This run uses the IHP SG13G2 PDK with a modified .lib file. The gates' delay, capacitance and power values were changed, so the results differ from those of the original IHP SG13G2. The other PDK files (.lef, .gds, wire RC) are unchanged.

$ cat src/rtl/ffd_pkg.sv
// Shared types and defaults for the ffd_arbiter slice: FSM state encoding,
// requester count, default widths and the round-robin pick helper.
package ffd_pkg;

  localparam int unsigned FFD_N_REQ    = 4;
  localparam int unsigned FFD_WIDTH    = 4;
  localparam int unsigned FFD_LOCK_MAX = 8;

  typedef enum logic {
    IDLE  = 1'b0,
    GRANT = 1'b1
  } state_e;

  // First set request at or above ptr, wrapping 3 -> 0; lowest offset wins.
  function automatic logic [1:0] rr_pick(input logic [FFD_N_REQ-1:0] req,
                                         input logic [1:0]           ptr);
    logic [1:0] idx;
    rr_pick = ptr;
    for (int unsigned k = FFD_N_REQ; k > 0; k--) begin
      idx = ptr + 2'(k - 1);
      if (req[idx]) rr_pick = idx;
    end
  endfunction

endpackage

$ cat src/rtl/ffd_en_reg.sv
// WIDTH-bit D register with write enable and asynchronous active-low reset.
module ffd_en_reg
  import ffd_pkg::*;
#(
  parameter int unsigned WIDTH = FFD_WIDTH
) (
  input  logic             clk,
  input  logic             reset,
  input  logic             en,
  input  logic [WIDTH-1:0] d,
  output logic [WIDTH-1:0] q
);

  always_ff @(posedge clk or negedge reset) begin
    if (!reset)  q <= '0;
    else if (en) q <= d;
  end

endmodule

$ cat src/rtl/ffd_arbiter.sv
// Round-robin arbiter writing one requester's word into a shared register.
// Optional grant locking is enabled by defining FFD_ARBITER_LOCK_EN.
module ffd_arbiter
  import ffd_pkg::*;
#(
  parameter int unsigned WIDTH    = FFD_WIDTH,
  parameter int unsigned N_REQ    = FFD_N_REQ,
  parameter int unsigned LOCK_MAX = FFD_LOCK_MAX
) (
  input  logic                   clk,
  input  logic                   reset,
  input  logic [N_REQ-1:0]       req,
  input  logic [N_REQ*WIDTH-1:0] data_in,
`ifdef FFD_ARBITER_LOCK_EN
  input  logic [N_REQ-1:0]       lock,
`endif
  output logic [N_REQ-1:0]       gnt,
  output logic                   enabled,
  output logic [WIDTH-1:0]       q,
  output logic [1:0]             owner
);

  state_e           state, state_nxt;
  logic [N_REQ-1:0] gnt_nxt;
  logic [1:0]       gnt_idx, gnt_idx_nxt;
  logic [1:0]       rr_ptr, rr_ptr_nxt;
  logic [1:0]       pick;
  logic             hold;
  logic [WIDTH-1:0] d_sel;

  assign pick    = rr_pick(req, rr_ptr);
  assign enabled = |gnt;
  assign d_sel   = data_in[int'(gnt_idx)*WIDTH +: WIDTH];

`ifdef FFD_ARBITER_LOCK_EN
  localparam int unsigned LCW = (LOCK_MAX > 1) ? $clog2(LOCK_MAX) : 1;
  logic [LCW-1:0] lock_cnt;

  // lock_cnt counts GRANT cycles already completed; release on the LOCK_MAX-th.
  assign hold = lock[gnt_idx] && ((32'(lock_cnt) + 32'd1) < LOCK_MAX);

  always_ff @(posedge clk or negedge reset) begin
    if (!reset)                       lock_cnt <= '0;
    else if ((state == GRANT) && hold) lock_cnt <= lock_cnt + 1'b1;
    else                              lock_cnt <= '0;
  end
`else
  assign hold = 1'b0;
`endif

  always_comb begin
    state_nxt   = state;
    gnt_nxt     = gnt;
    gnt_idx_nxt = gnt_idx;
    rr_ptr_nxt  = rr_ptr;
    unique case (state)
      IDLE: begin
        if (|req) begin
          state_nxt          = GRANT;
          gnt_idx_nxt        = pick;
          gnt_nxt            = '0;
          gnt_nxt[pick]      = 1'b1;
        end
      end
      GRANT: begin
        if (!hold) begin
          state_nxt  = IDLE;
          gnt_nxt    = '0;
          rr_ptr_nxt = gnt_idx + 2'd1;
        end
      end
      default: state_nxt = IDLE;
    endcase
  end

  always_ff @(posedge clk or negedge reset) begin
    if (!reset) begin
      state   <= IDLE;
      gnt     <= '0;
      gnt_idx <= '0;
      rr_ptr  <= '0;
      owner   <= '0;
    end else begin
      state   <= state_nxt;
      gnt     <= gnt_nxt;
      gnt_idx <= gnt_idx_nxt;
      rr_ptr  <= rr_ptr_nxt;
      if (enabled) owner <= gnt_idx;
    end
  end

  ffd_en_reg #(.WIDTH(WIDTH)) u_reg (
    .clk   (clk),
    .reset (reset),
    .en    (enabled),
    .d     (d_sel),
    .q     (q)
  );

endmodule

$ cat config.mk
export PLATFORM = ihp-sg13g2
export DESIGN_NAME = ffd_arbiter
export DESIGN_NICKNAME = d
export VERILOG_FILES = /design/src/rtl/ffd_pkg.sv /design/src/rtl/ffd_en_reg.sv /design/src/rtl/ffd_arbiter.sv
export SDC_FILE = /design/constraint.sdc
export NUM_CORES = 1
export LEC_CHECK = 0
export BUFFER_PORTS_ARGS = -buffer_cell sg13g2_buf_2
export CAP_MARGIN = 20
export CORE_AREA = 22 22 85 88
export CTS_CLUSTER_DIAMETER = 80
export CTS_CLUSTER_SIZE = 4
export DETAILED_ROUTE_END_ITERATION = 16
export DIE_AREA = 0 0 107 110
export LIB_FILES = /design/modified/sg13g2_stdcell_typ_1p20V_25C.lib
export SYNTH_ARGS = -nofsm -noshare
export SYNTH_HDL_FRONTEND = slang
export SYNTH_SLANG_ARGS = --single-unit
$ cat constraint.sdc
create_clock -name clk -period 1 [get_ports clk]
set_input_delay 0.2 -clock clk [delete_from_list [all_inputs] [get_ports clk]]
set_output_delay 0.2 -clock clk [all_outputs]
set_load 0.02 [all_outputs]
$ cat ihp-sg13g2_excerpts/config.mk
# From ihp-sg13g2/config.mk (excerpt)
# The design's config.mk overrides what is set with ?=.
export DONT_USE_CELLS += \
sg13g2_lgcp_1 \
sg13g2_sighold \
sg13g2_slgcp_1 \
sg13g2_dfrbp_2
export IO_PLACER_V ?= Metal2
export IO_PLACER_H ?= Metal3
export MIN_ROUTING_LAYER    ?= Metal2
export MAX_ROUTING_LAYER    ?= Metal5
$ cat ihp-sg13g2_excerpts/tech.lef
# From ihp-sg13g2/lef/sg13g2_tech.lef (excerpt)
LAYER Metal2
  TYPE ROUTING ;
  DIRECTION VERTICAL ;
  PITCH 0.48 ;
  WIDTH 0.20 ;
END Metal2
LAYER Metal3
  TYPE ROUTING ;
  DIRECTION HORIZONTAL ;
  PITCH 0.42 ;
  WIDTH 0.20 ;
END Metal3
LAYER Metal4
  TYPE ROUTING ;
  DIRECTION VERTICAL ;
  PITCH 0.48 ;
  WIDTH 0.20 ;
END Metal4
LAYER Metal5
  TYPE ROUTING ;
  DIRECTION HORIZONTAL ;
  PITCH 0.42 ;
  WIDTH 0.20 ;
END Metal5
# From ihp-sg13g2/lef/sg13g2_stdcell.lef (excerpt)
SITE CoreSite
  CLASS CORE ;
  SIZE 0.48 BY 3.78 ;
END CoreSite
$ cat ihp-sg13g2_excerpts/setRC.tcl
# From ihp-sg13g2/setRC.tcl (excerpt)
# kohm/um and pF/um, for estimates until the routed wires are extracted.
set_layer_rc -layer Metal2 -resistance 2.53519E-03 -capacitance 1.69121E-04
set_layer_rc -layer Metal3 -resistance 1.54329E-03 -capacitance 1.82832E-04
set_layer_rc -layer Metal4 -resistance 6.31424E-04 -capacitance 1.66454E-04
set_layer_rc -layer Metal5 -resistance 6.84051E-04 -capacitance 8.57431E-05
set_wire_rc -signal -resistance 2.07259E-03 -capacitance 1.73072E-04
set_wire_rc -clock -resistance 2.48603E-03 -capacitance 1.44812E-04
$ cat ihp-sg13g2_excerpts/modified/cells.lib
/* modified .lib: these are not the original PDK's values */
/* An excerpt, not the whole library; the values are the modified ones that the flow read. It holds,
   for a selection of cell families, the type with the most total area after synthesis of run 1. It
   also covers part of the worst setup path after layout of run 1. Some of that path's arcs have
   their delay table, with only the index points near the path's slews and loads. Of an arc's
   conditions, only those that set its delay on the path are kept. The other tables are samples, cut
   to their first index points. Other cells, attributes and tables are omitted. */
/* /design/modified/sg13g2_stdcell_typ_1p20V_25C.lib (modified) */
library (sg13g2_stdcell_typ_1p20V_25C) {
  delay_model : table_lookup;
  capacitive_load_unit (1,pf);
  leakage_power_unit : "1pW";
  time_unit : "1ns";
  voltage_unit : "1V";
  nom_voltage : 1.2;
  power_lut_template (POWER_7x7ds1) {
    variable_1 : input_transition_time;
    variable_2 : total_output_net_capacitance;
  }
  lu_table_template (TIMING_DELAY_7x7ds1) {
    variable_1 : input_net_transition;
    variable_2 : total_output_net_capacitance;
  }
  power_lut_template (passive_POWER_7x1ds1) {
    variable_1 : input_transition_time;
  }
  cell (sg13g2_a21o_1) {
    area : 12.7008;
    cell_leakage_power : 131.386;
    pin (X) {
      direction : "output";
      function : "((A1*A2)+B1)";
      timing () {
        related_pin : "A1";
        timing_sense : positive_unate;
        timing_type : combinational;
        cell_rise (TIMING_DELAY_7x7ds1) {
          index_1 ("0.0186, 0.0966, 0.174");
          index_2 ("0.001, 0.0234, 0.039");
          values ( \
            "0.079961, 0.149945, 0.193518", \
            "0.115477, 0.185584, 0.229136", \
            "0.140646, 0.211866, 0.255452" \
          );
        }
      }
      internal_power () {
        related_pin : "B1";
        rise_power (POWER_7x7ds1) {
          index_1 ("0.0186, 0.0966, 0.174");
          index_2 ("0.001, 0.0234, 0.039");
          values ( \
            "0.00491296, 0.00524008, 0.00524121", \
            "0.00463309, 0.00491071, 0.00501612", \
            "0.00463866, 0.00482354, 0.00483574" \
          );
        }
      }
    }
    pin (A1) {
      direction : "input";
      capacitance : 0.00293499;
    }
    pin (A2) {
      direction : "input";
      capacitance : 0.00303193;
    }
    pin (B1) {
      direction : "input";
      capacitance : 0.00284216;
    }
  }
  cell (sg13g2_and2_1) {
    area : 9.072;
    cell_leakage_power : 100.455;
    pin (X) {
      direction : "output";
      function : "(A*B)";
      timing () {
        related_pin : "A";
        timing_sense : positive_unate;
        timing_type : combinational;
        cell_rise (TIMING_DELAY_7x7ds1) {
          index_1 ("0.0186, 0.0966, 0.174");
          index_2 ("0.001, 0.0234");
          values ( \
            "0.0570158, 0.116171", \
            "0.084699, 0.144691", \
            "0.102865, 0.163568" \
          );
        }
      }
    }
    pin (A) {
      direction : "input";
      capacitance : 0.00261884;
    }
    pin (B) {
      direction : "input";
      capacitance : 0.0026122;
    }
  }
  cell (sg13g2_buf_2) {
    area : 9.072;
    cell_leakage_power : 163.391;
    pin (X) {
      direction : "output";
      function : "A";
      timing () {
        related_pin : "A";
        timing_sense : positive_unate;
        timing_type : combinational;
        cell_rise (TIMING_DELAY_7x7ds1) {
          index_1 ("0.0186, 0.0966");
          index_2 ("0.001, 0.0468, 0.078");
          values ( \
            "0.0560683, 0.126202, 0.169967", \
            "0.0935084, 0.164723, 0.20844" \
          );
        }
      }
    }
    pin (A) {
      direction : "input";
      capacitance : 0.0031955;
    }
  }
  cell (sg13g2_dfrbpq_1) {
    area : 48.9888;
    cell_leakage_power : 239.943;
    pin (Q) {
      direction : "output";
      function : "IQ";
    }
    pin (CLK) {
      direction : "input";
      capacitance : 0.00360058;
      internal_power () {
        rise_power (passive_POWER_7x1ds1) {
          index_1 ("0.0186, 0.0966, 0.174");
          values ( \
            "0.0140294, 0.0135388, 0.0135724" \
          );
        }
      }
    }
    pin (D) {
      direction : "input";
      capacitance : 0.00184551;
    }
    pin (RESET_B) {
      direction : "input";
      capacitance : 0.00661266;
    }
    ff (IQ,IQN) {
      clear : "RESET_B'";
      clocked_on : "CLK";
      next_state : "D";
    }
  }
  cell (sg13g2_dfrbpq_2) {
    area : 50.8032;
    pin (Q) {
      direction : "output";
      function : "IQ";
      timing () {
        related_pin : "CLK";
        timing_sense : non_unate;
        timing_type : rising_edge;
        cell_fall (TIMING_DELAY_7x7ds1) {
          index_1 ("0.0186, 0.0966, 0.174");
          index_2 ("0.001, 0.0468, 0.078");
          values ( \
            "0.141777, 0.194794, 0.224594", \
            "0.173717, 0.226673, 0.256505", \
            "0.195235, 0.248186, 0.278022" \
          );
        }
      }
    }
    pin (CLK) {
      direction : "input";
      capacitance : 0.00361278;
    }
    pin (D) {
      direction : "input";
      capacitance : 0.00185026;
    }
    pin (RESET_B) {
      direction : "input";
      capacitance : 0.00666994;
    }
    ff (IQ,IQN) {
      clear : "RESET_B'";
      clocked_on : "CLK";
      next_state : "D";
    }
  }
  cell (sg13g2_inv_1) {
    area : 5.4432;
    cell_leakage_power : 36.5419;
    pin (Y) {
      direction : "output";
      function : "!(A)";
      timing () {
        related_pin : "A";
        timing_sense : negative_unate;
        timing_type : combinational;
        cell_rise (TIMING_DELAY_7x7ds1) {
          index_1 ("0.0186, 0.0966");
          index_2 ("0.001, 0.0234");
          values ( \
            "0.0189195, 0.0781051", \
            "0.0366467, 0.117189" \
          );
        }
      }
    }
    pin (A) {
      direction : "input";
      capacitance : 0.00381371;
    }
  }
  cell (sg13g2_mux2_1) {
    area : 18.144;
    pin (X) {
      direction : "output";
      function : "(!S*A0)+(S*A1)";
      timing () {
        related_pin : "S";
        timing_sense : negative_unate;
        timing_type : combinational;
        when : "(A0 * !A1)";
        cell_fall (TIMING_DELAY_7x7ds1) {
          index_1 ("0.0186, 0.0966, 0.174");
          index_2 ("0.001, 0.0234");
          values ( \
            "0.196822, 0.290651", \
            "0.244229, 0.337956", \
            "0.274438, 0.367997" \
          );
        }
      }
    }
    pin (A0) {
      direction : "input";
      capacitance : 0.00280836;
    }
    pin (A1) {
      direction : "input";
      capacitance : 0.00291346;
    }
    pin (S) {
      direction : "input";
      capacitance : 0.00510081;
    }
  }
  cell (sg13g2_mux4_1) {
    area : 38.1024;
    cell_leakage_power : 362.681;
    pin (X) {
      direction : "output";
      function : "(A0*(!S0*!S1))+(A1*(S0*!S1))+(A2*(!S0*S1))+(A3*(S0*S1))";
      internal_power () {
        related_pin : "S1";
        rise_power (POWER_7x7ds1) {
          index_1 ("0.0186, 0.0966, 0.174");
          index_2 ("0.001, 0.0234");
          values ( \
            "0.00743647, 0.00773567", \
            "0.00772987, 0.00809227", \
            "0.00800182, 0.00827592" \
          );
        }
      }
    }
    pin (A0) {
      direction : "input";
      capacitance : 0.00281022;
    }
    pin (A1) {
      direction : "input";
      capacitance : 0.00278734;
    }
    pin (A2) {
      direction : "input";
      capacitance : 0.00280886;
    }
    pin (A3) {
      direction : "input";
      capacitance : 0.00287124;
    }
    pin (S0) {
      direction : "input";
      capacitance : 0.00833127;
    }
    pin (S1) {
      direction : "input";
      capacitance : 0.00506823;
    }
  }
  cell (sg13g2_nand2b_1) {
    area : 9.072;
    cell_leakage_power : 78.457;
    pin (Y) {
      direction : "output";
      function : "!(!A_N*B)";
      timing () {
        related_pin : "A_N";
        timing_sense : positive_unate;
        timing_type : combinational;
        cell_rise (TIMING_DELAY_7x7ds1) {
          index_1 ("0.0186, 0.0966");
          index_2 ("0.001, 0.0234, 0.039");
          values ( \
            "0.0432346, 0.0975773, 0.1337", \
            "0.0709161, 0.125733, 0.16201" \
          );
        }
      }
    }
    pin (A_N) {
      direction : "input";
      capacitance : 0.00230945;
    }
    pin (B) {
      direction : "input";
      capacitance : 0.00311613;
    }
  }
  cell (sg13g2_nor4_2) {
    area : 21.7728;
    cell_leakage_power : 93.7814;
    pin (Y) {
      direction : "output";
      function : "!(A+B+C+D)";
      timing () {
        related_pin : "A";
        timing_sense : negative_unate;
        timing_type : combinational;
        cell_rise (TIMING_DELAY_7x7ds1) {
          index_1 ("0.0186, 0.0966, 0.174");
          index_2 ("0.001, 0.0468");
          values ( \
            "0.110092, 0.382253", \
            "0.135293, 0.407999", \
            "0.151781, 0.427337" \
          );
        }
      }
    }
    pin (A) {
      direction : "input";
      capacitance : 0.00627718;
    }
    pin (B) {
      direction : "input";
      capacitance : 0.0062317;
    }
    pin (C) {
      direction : "input";
      capacitance : 0.00618255;
    }
    pin (D) {
      direction : "input";
      capacitance : 0.00603203;
    }
  }
  cell (sg13g2_o21ai_1) {
    area : 9.072;
    cell_leakage_power : 83.5824;
    pin (Y) {
      direction : "output";
      function : "!((A1+A2)*B1)";
      timing () {
        related_pin : "A1";
        timing_sense : negative_unate;
        timing_type : combinational;
        cell_rise (TIMING_DELAY_7x7ds1) {
          index_1 ("0.0186, 0.0966, 0.174");
          index_2 ("0.001, 0.0234, 0.039");
          values ( \
            "0.0701836, 0.234808, 0.347533", \
            "0.100116, 0.268834, 0.381856", \
            "0.119578, 0.297953, 0.411389" \
          );
        }
      }
    }
    pin (A1) {
      direction : "input";
      capacitance : 0.00465274;
    }
    pin (A2) {
      direction : "input";
      capacitance : 0.00461003;
    }
    pin (B1) {
      direction : "input";
      capacitance : 0.00442929;
    }
  }
  cell (sg13g2_or2_1) {
    area : 9.072;
    cell_leakage_power : 62.0433;
    pin (X) {
      direction : "output";
      function : "(A+B)";
      timing () {
        related_pin : "A";
        timing_sense : positive_unate;
        timing_type : combinational;
        cell_rise (TIMING_DELAY_7x7ds1) {
          index_1 ("0.0186, 0.0966");
          index_2 ("0.001, 0.0234, 0.039");
          values ( \
            "0.0467844, 0.101543, 0.137592", \
            "0.0776302, 0.132823, 0.168917" \
          );
        }
      }
    }
    pin (A) {
      direction : "input";
      capacitance : 0.00340687;
    }
    pin (B) {
      direction : "input";
      capacitance : 0.00317003;
    }
  }
  cell (sg13g2_xnor2_1) {
    area : 14.5152;
    cell_leakage_power : 159.709;
    pin (Y) {
      direction : "output";
      function : "!(A^B)";
      timing () {
        related_pin : "A";
        timing_sense : non_unate;
        timing_type : combinational;
        cell_rise (TIMING_DELAY_7x7ds1) {
          index_1 ("0.0186, 0.0966");
          index_2 ("0.001, 0.0234");
          values ( \
            "0.0799623, 0.27403", \
            "0.120449, 0.321317" \
          );
        }
      }
    }
    pin (A) {
      direction : "input";
      capacitance : 0.00663371;
    }
    pin (B) {
      direction : "input";
      capacitance : 0.00600421;
    }
  }
}
The following results are with the modified .lib, not the original.
[Yosys cells after proc, flatten, opt, wreduce, memory -nomap -nowiden]
Cells that the tools add are included.
Storage, ports and cells
  register bits after elaboration: 15
  bits in latches: 0
  memory bits (writable): 0
  bits in read-only memories: 0
  bits of input ports: 22
  output and inout port bits: 11
  word-level logic and storage cells: 41
  memories kept: 0
Cells by class
  $add $sub $neg: 4
  multipliers: 0
  divide/modulo/power cells: 0
  magnitude comparators: 6
  equality and inequality tests: 1
  shift-type cells: 1
  multiplexer cells: 18
  bitwise gates (word level): 1
  reduce and logical (&&, ||, !) cells: 4
Operators by type and width (count)
  variable part select 16 x 5 -> 4 bit: 1
  < comparator 2 x 3 -> 1 bit (second input constant): 5
  binary-select mux 1 bit (select 2 bit): 4
  2-to-1 mux 2 bit: 4
  case mux 4 bit (2 select lines): 1
  OR reduction 4 bit: 2
  2-to-1 mux 1 bit: 6
  adder 2 x 1 -> 2 bit (second input constant): 2
  adder 2 bit (second input constant): 2
  2-to-1 mux 4 bit: 1
  demux 1 bit (select 2 bit): 1
  >= comparator 2 x 1 -> 1 bit (second input constant): 1
  != test 2 bit (second input constant): 1
  case mux 1 bit (2 select lines): 1
  AND reduction 2 bit: 1
  logical AND 1 bit: 1
  NOT 1 bit: 1

[Depth between registers and ports, before layout]
Gate-level depths: netlist of run 1.
  depth in word-level cells: 13
  gate-level depth with buffers: 5
  gate-level depth less buffers: 5

[By module]
Synthesis of run 1 repeated with hierarchy kept, for this count alone.
Second synthesis, totals
  cells, all modules: 67
  area, all modules: 1373.5 µm²
By module, submodules not included
  ffd_arbiter: instances 1, cells each 59, area each 1105.0 µm², sequential area each 538.9 µm²
  ffd_en_reg: instances 1, cells each 8, area each 268.5 µm², sequential area each 196.0 µm²

[Worst setup path after synthesis of run 1]
No wires, ideal clock.
  path type: register to register
  from: register gnt[2]
  to: register owner[1]
  library setup time: 0.108 ns
  arrival time: 0.859 ns
  required time: 0.892 ns
  path slack: 0.032 ns
  stages on the path, launching flop included: 3
  clock period less this slack: 0.968 ns
  cells stage by stage: dfrbpq_1 > nor4_2 > mux2_1
Between the ends
  cells in the longest elaborated chain, start to end: 1
RTL lines
  start: declaration: line ffd_arbiter.sv:17  | output logic [N_REQ-1:0] gnt,
  start signal: assignment: line ffd_arbiter.sv:85  | gnt <= gnt_nxt;
  OR reduction 4 bit: line ffd_arbiter.sv:32  | assign enabled = |gnt;
  end signal: assignment: line ffd_arbiter.sv:88  | if (enabled) owner <= gnt_idx;
  end: declaration: line ffd_arbiter.sv:20  | output logic [1:0] owner
Every way passes these cells.
A chain may end at the register's enable or synchronous reset.

[Worst setup path after layout of run 1]
  from: register gnt[3]
  to: register u_reg.q[3]
Between the ends
  cells in the longest elaborated chain, start to end: 1
RTL lines
  OR reduction 4 bit: line ffd_arbiter.sv:32
  end signal: assignment: line ffd_en_reg.sv:15  | if (!reset) q <= '0;
  end signal: assignment: line ffd_en_reg.sv:16  | else if (en) q <= d;
  end: declaration: line ffd_en_reg.sv:11  | output logic [WIDTH-1:0] q
Every way passes these cells.

[Cells and area after synthesis of run 1, for the excerpt's cell types]
Instances and area
  dfrbpq_1: count 15, area of all instances 734.8 µm²
  mux4_1: count 4, area of all instances 152.4 µm²
  mux2_1: count 7, area of all instances 127.0 µm²
  a21o_1: count 4, area of all instances 50.8 µm²
  nand2b_1: count 5, area of all instances 45.4 µm²
  o21ai_1: count 5, area of all instances 45.4 µm²
  inv_1: count 4, area of all instances 21.8 µm²
  nor4_2: count 1, area of all instances 21.8 µm²
  and2_1: count 2, area of all instances 18.1 µm²
  or2_1: count 2, area of all instances 18.1 µm²
  xnor2_1: count 1, area of all instances 14.5 µm²
  buf_2: count 1, area of all instances 9.1 µm²
  other types (11): count 17, area of all instances 166.9 µm²
  all cells: count 68, area of all instances 1426.1 µm²

[Slew, load and delay along the final worst setup path of run 1]
With extracted wires. A load is pins plus wire; the timer also models wire resistance, so a delay can differ from the table's value at that load.
Start of the path
  path type: register to register
  launch clock arrival: 0.1898 ns
Arc by arc
  dfrbpq_2: timing arc CLK -> Q, transitions rise -> fall, wire delay to the input 0.0000 ns, slew at the input 0.0516 ns, fanout 3, output load 0.0157 pF, cell delay 0.1722 ns, output arrival 0.3620 ns
  nor4_2: timing arc A -> Y, transitions fall -> rise, wire delay to the input 0.0002 ns, slew at the input 0.0315 ns, fanout 1, output load 0.0051 pF, cell delay 0.1387 ns, output arrival 0.5009 ns
  buf_4: timing arc A -> X, transitions rise -> rise, wire delay to the input 0.0000 ns, slew at the input 0.1050 ns, fanout 2, output load 0.0166 pF, cell delay 0.1286 ns, output arrival 0.6296 ns
  buf_2: timing arc A -> X, transitions rise -> rise, wire delay to the input 0.0002 ns, slew at the input 0.0365 ns, fanout 7, output load 0.0459 pF, cell delay 0.1334 ns, output arrival 0.7632 ns
  mux2_1: timing arc S -> X, transitions rise -> fall, wire delay to the input 0.0003 ns, slew at the input 0.1017 ns, fanout 1, output load 0.0055 pF, cell delay 0.2649 ns, output arrival 1.0283 ns
End of the path
  arrival time: 1.0284 ns
  required time: 1.0907 ns
  path slack: 0.0623 ns

The following results are with the modified .lib, not the original.
==> results of run 1 <==
==> power breakdown <==
group	switching, W	internal, W
clock network	0.000160	0.000107
registers	0.000179	0.00149
logic	0.000434	0.000656
==> logic make-up (layout without fill, tap and decap cells) <==
group / count (synthesis) / count (layout) / share of synthesized area
multiplexers: 11 / 11 / 0.196
buffers and inverters: 5 / 52 / 0.0216
XOR/XNOR: 1 / 1 / 0.0102
AND/OR/NAND/NOR: 23 / 23 / 0.160
AO/OA/AOI/OAI: 13 / 13 / 0.0967
flip-flops: 15 / 15 / 0.515
==> metrics by stage <==
| step | setup WS, ns | util |
|---|---|---|
| floorplan | 0.0324 | - |
| global placement | -0.0201 | 0.436 |
| detailed placement | -0.0190 | 0.436 |
| CTS | 0.0261 | 0.452 |
| global route | -0.00150 | 0.462 |
| finish | 0.0623 | 0.462 |
==> sequential cells by signal (all words and copies together) (netlist names) <==
signal   count
gnt          4
u_reg.q      4
gnt_idx      2
owner        2
rr_ptr       2
state        1
==> synthesized netlist by cell type, drive strengths merged <==
cell type	n	share of area
dfrbpq	15	0.52
mux2	7	0.089
nand2b	5	0.032
o21ai	5	0.032
a21o	4	0.036
inv	4	0.015
mux4	4	0.11
a21oi	3	0.019
nand2	3	0.015
and2	2	0.013
nor2	2	0.010
nor2b	2	0.013
nor4	2	0.023
or2	2	0.013
a221oi	1	0.010
and3	1	0.0089
buf	1	0.0064
nand3	1	0.0064
nand3b	1	0.0089
nand4	1	0.0076
or3	1	0.010
xnor2	1	0.010
==> layer usage <==
| layer | global-route usage | vias to the layer above |
|---|---|---|
| Metal2 | 0.0935 | 290 |
| Metal4 | 0 | 0 |
| Metal1 | - | 358 |
| Metal3 | 0.0634 | 6 |
| Metal5 | 0 | - |
==> area by class of cell <==
type | count | area, um^2
sequential | 15 | 740
inverter | 4 | 23.6
clock inverter | 1 | 5.44
timing repair buffer | 42 | 390
fill | 247 | 2180
clock buffer | 5 | 45.4
multi-input combinational | 48 | 660
==> timing repair <==
| item | in CTS | in global routing |
|---|---|---|
| setup buffers | 1 | 2 |
| hold buffers | 0 | 0 |
| resized for setup | 1 | 6 |
| pin swaps | 0 | 1 |
| endpoints found under the setup margin | 1 | 3 |
==> worst paths after layout <==
| kind | startpoint | to | slack, ns |
|---|---|---|---|
| hold / removal | reset | gnt_idx[0] | 0.23 |
| setup reg to reg | gnt[3] | u_reg.q[3] | 0.06 |
| hold reg to reg | owner[0] | owner[0] | 0.26 |
| min in group clk | owner[0] | owner[0] | 0.26 |
| setup / recovery | gnt[3] | u_reg.q[3] | 0.06 |
| max in group asynchronous | reset | gnt[0] | 0.56 |
==> cells in the final DEF, fill, tap and decap left out, types with 2 or more instances in the layout <==
cell type,count
sg13g2_buf_2,39
sg13g2_nor2_1,2
sg13g2_and2_1,2
sg13g2_mux4_1,4
sg13g2_inv_1,4
sg13g2_buf_1,6
sg13g2_mux2_1,7
sg13g2_nand2b_1,5
sg13g2_nand2_1,3
sg13g2_a21oi_1,3
sg13g2_or2_1,2
sg13g2_o21ai_1,5
sg13g2_nor2b_1,2
sg13g2_a21o_1,4
sg13g2_dfrbpq_1,12
sg13g2_dfrbpq_2,3
==> impl_metrics.csv, run 1 <==
group,metric,value,unit
sta,final_min_period_over_clock_period,0.938,
die,n_tap_cell,0,
detailed_routing,ant_nets,0,
setup_path,critPathKind,"register to register",
die,die_h,110,um
sta,drv_fanout,0,
detailed_routing,drt-pass1-iter-count,4,
detailed_routing,drt-wirelength-per-cell,27.2,um
min_path,min-delay-path-class,"input port to async pin",
setup_path,path_depth,4,
setup_path,end_kind,"register",
final_layout,finalNetCount,138,
sta,max_slew.worst_pin.slew,0.202,ns
clock_network,clkSlewWorstSetupHoldPaths,0.06,ns
clock_network,cts.path.max_buffers,2,
setup_path,highest_delay_cell_along_the_critical_path,"sg13g2_mux2_1",
die,horizontal_extent_of_the_die,107,um
sta,timing_max_transition_violations_final,0,
die,core_area,0.00404,mm^2
detailed_routing,via_count,654,
detailed_routing,first_iter_violations,73,
pwr,power.ir.vdd_worst,4590,uV
global_route,gr-usage-all-layers,0.0385,
pwr,cellLeakagePower,112,nW
sta,worst_clock_skew,0.00526,ns
die,design.die.area,0.0118,mm^2
synthesis,yosys_warnings,1,
setup_path,path_delay_family,"buffers and inverters",
detailed_routing,routed-wl-metal4,16,um
sta,max_freq,1.07,GHz
detailed_routing,post_dr_vias_cell,5.69,
sta,final_setup_fails,0,
final_layout,final_layout_size_suffix_gt1_frac,0.409,
job,drv.max_cap_violation_count,0,
final_layout,post-route-cell-area,0.00187,mm^2
placed_design,dpl_cell_area,0.00176,mm^2
synthesis,synth_area_per_cell,21.0,um^2
die,io_pins,33,
setup_path,worst_path_largest_cell_delay,0.26,ns
synthesis,syn_inst,68,
global_route,grt_remaining_overflow,0,
clock_network,number_of_buffers_inserted_during_clock_tree_synthesis,5,
final_layout,flow.area_growth_from_synthesis,30.8,%
sta,finalWorstPathRequiredPeriod,0.938,ns
placed_design,port_buffers,32,
outcome,result_of_the_run,"finished clean",
synthesis,yosysSeqAreaShare,0.515,
sta,slew-limit-headroom,0.919,
synthesis,post_synth_instance_area,0.00143,mm^2
placed_design,place.detailed.hpwl,2520,um
die,row_count,17,
pwr,powerDensity,1620,mW/mm^2
setup_path,rr_worst_depth,4,
global_route,vias_in_the_first_global_route,694,
pwr,total_power,0.00303,W
setup_path,worst-endpoint-required,1.09,ns
sta,hold_ws,0.232,ns
global_route,wire_length_of_the_first_global_routing_pass,4660,um
detailed_routing,top_layer_used,"Metal4",
detailed_routing,metal2Wirelength,1580,um
sta,final-hold-violation-count,0,
synthesis,post_synth_num_cell_types,23,
detailed_routing,drt_drc_violations_left,0,
synthesis,synth_nets,90,
sta,tns,0,ns
clock_network,cts_root_buffer,"sg13g2_buf_2",
die,start_util,0.353,
clock_network,h_tree_lvls,2,
final_layout,layout.cells.non_filler,115,
clock_network,clk_latency,0.20,ns
final_layout,n_antenna_cell,0,
setup_path,critPathArrivalTime,1.03,ns
setup_path,timing.critical_path.cells,"nor4_2 -> buf_4 -> buf_2 -> mux2_1",
clock_network,clock_sinks,15,
placed_design,gp_routability_congestion,0.538,
setup_path,timing.critical_path.buf_inv,2,
setup_path,worstPathMaxFanout,7,
synthesis,ys_ff_latch,15,
setup_path,timing.critical_path.from_type,"register",
clock_network,cts_tree,"done",
detailed_routing,routed_wl,3130,um
global_route,initial_antenna_violation_count,0,
detailed_routing,dr_wl_metal3,1530,um
global_route,largest_net_degree_at_the_start_of_global_routing,8,
placed_design,dp_cells,106,
No activity file was read; power rests on OpenSTA's default activity.
==> run 2, diff against run 1 <==
--- a/config.mk
+++ b/config.mk
@@ -8,6 +8,7 @@
 export BUFFER_PORTS_ARGS = -buffer_cell sg13g2_buf_2
 export CAP_MARGIN = 20
 export CORE_AREA = 22 22 85 88
+export CTS_BUF_LIST = sg13g2_buf_4 sg13g2_buf_8
 export CTS_CLUSTER_DIAMETER = 80
 export CTS_CLUSTER_SIZE = 4
 export DETAILED_ROUTE_END_ITERATION = 16
The following results are with the modified .lib, not the original.
==> impl_metrics.csv, run 2 (synthesized netlist as in run 1, its figures left out) <==
group,metric,value,unit
global_route,wire_length_of_the_first_global_routing_pass,4630,um
die,io_pins,33,
placed_design,place.detailed.hpwl,2520,um
detailed_routing,via_count,641,
setup_path,timing.critical_path.from_type,"register",
detailed_routing,drt-pass1-iter-count,4,
clock_network,clk_latency,0.19,ns
placed_design,port_buffers,32,
setup_path,end_kind,"register",
placed_design,gp_routability_congestion,0.538,
outcome,result_of_the_run,"finished clean",
final_layout,finalNetCount,136,
detailed_routing,drt-wirelength-per-cell,27.3,um
detailed_routing,metal2Wirelength,1520,um
clock_network,h_tree_lvls,2,
sta,finalWorstPathRequiredPeriod,0.945,ns
job,drv.max_cap_violation_count,0,
clock_network,clkSlewWorstSetupHoldPaths,0.04,ns
sta,slew-limit-headroom,0.925,
sta,worst_clock_skew,0.00280,ns
detailed_routing,routed_wl,3080,um
die,n_tap_cell,0,
detailed_routing,routed-wl-metal4,15,um
pwr,power.ir.vdd_worst,4100,uV
sta,final_setup_fails,0,
pwr,cellLeakagePower,112,nW
final_layout,final_layout_size_suffix_gt1_frac,0.381,
final_layout,utilization,0.459,
sta,max_freq,1.06,GHz
final_layout,flow.area_growth_from_synthesis,30.2,%
global_route,grt_remaining_overflow,0,
clock_network,cts.path.max_buffers,2,
sta,drv_fanout,0,
sta,final-hold-violation-count,0,
die,die_h,110,um
clock_network,number_of_buffers_inserted_during_clock_tree_synthesis,5,
min_path,min-delay-path-class,"input port to async pin",
global_route,initial_antenna_violation_count,0,
die,design.die.area,0.0118,mm^2
global_route,gr-usage-all-layers,0.0382,
sta,grt_setup_unrepaired,"no",
die,row_count,17,
detailed_routing,dr_wl_metal3,1550,um
die,horizontal_extent_of_the_die,107,um
final_layout,largestRegisters,"gnt: 4 flops, u_reg.q: 4 flops",
sta,max_slew.worst_pin.slew,0.189,ns
detailed_routing,first_iter_violations,45,
setup_path,critPathArrivalTime,1.03,ns
die,start_util,0.353,
final_layout,final_common_cell,"sg13g2_buf_2",
sta,final_min_period_over_clock_period,0.945,
setup_path,rr_worst_depth,2,
pwr,powerDensity,1640,mW/mm^2
sta,timing_max_transition_violations_final,0,
detailed_routing,ant_nets,0,
setup_path,worstPathMaxFanout,5,
die,core_area,0.00404,mm^2
global_route,vias_in_the_first_global_route,692,
clock_network,cts_root_buffer,"sg13g2_buf_4",
pwr,total_power,0.00305,W
clock_network,clock_sinks,15,
detailed_routing,drt_drc_violations_left,0,
setup_path,critPathKind,"register to register",
clock_network,cts_tree,"done",
final_layout,n_antenna_cell,0,
global_route,largest_net_degree_at_the_start_of_global_routing,8,
detailed_routing,post_dr_vias_cell,5.67,
setup_path,worst-endpoint-required,1.08,ns
clock_network,cts_hold_buf,0,
final_layout,mostFrequentLayoutCells,"sg13g2_buf_2 (34), sg13g2_dfrbpq_1 (14), sg13g2_mux2_1 (7)",
run 2: changes by cell type in the layout (fill, tap and decap cells not counted), sizes merged:
cell  change
buf       -2
run 2: worst paths after layout:
path | start | endpoint | slack [ns]
min in group clk | owner[0] | owner[0] | 0.26
max | gnt_idx[0] | u_reg.q[3] | 0.05
max in group asynchronous | reset | gnt[2] | 0.56
max reg2reg | gnt_idx[0] | u_reg.q[3] | 0.05
min reg2reg | owner[0] | owner[0] | 0.26
min | reset | gnt_idx[0] | 0.24
run 2: metal layers:
metal	share of wire	track usage	vias up
Metal5	0	0	-
Metal4	0.0049	0	0
Metal3	0.50	0.0662	6
Metal2	0.49	0.0886	280
Metal1	-	-	355
run 2: final cells by class:
cell class                 instances  area, um^2
multi-input combinational         48         660
timing repair buffer              40         359
sequential                        15         737
fill                             246        2180
clock inverter                     1        5.44
clock buffer                       5        72.6
inverter                           4        21.8
run 2: report_power, final:
part | switching (W) | internal (W)
sequential | 0.000179 | 0.00149
combinational | 0.000417 | 0.000605
clock | 0.000167 | 0.000195
total | 0.000763 | 0.00229
run 2: critical path, stage by stage (launching register included):
cell,delay [ns]
sg13g2_dfrbpq_1,0.27
sg13g2_mux4_1,0.39
sg13g2_mux2_1,0.18
run 2: metrics by stage:
stage          worst slack, ns  instances  hold slack (ns)  TNS [ns]  cell area (um^2)
3_5_place_dp           -0.0190        106            0.252   -0.0405              1760
4_1_cts                 0.0352        113            0.242         0              1850
6_report                0.0550        113            0.240         0              1860
3_3_place_gp           -0.0201        106            0.246   -0.0345              1760
2_1_floorplan           0.0324         68            0.263         0              1430
5_1_grt                0.00422        113            0.236         0              1860
run 2: timing repair:
action	4_1_cts	5_1_grt
setup buffers	1	0
resized for setup	1	1
pin swaps	0	0
setup endpoints to repair	1	1
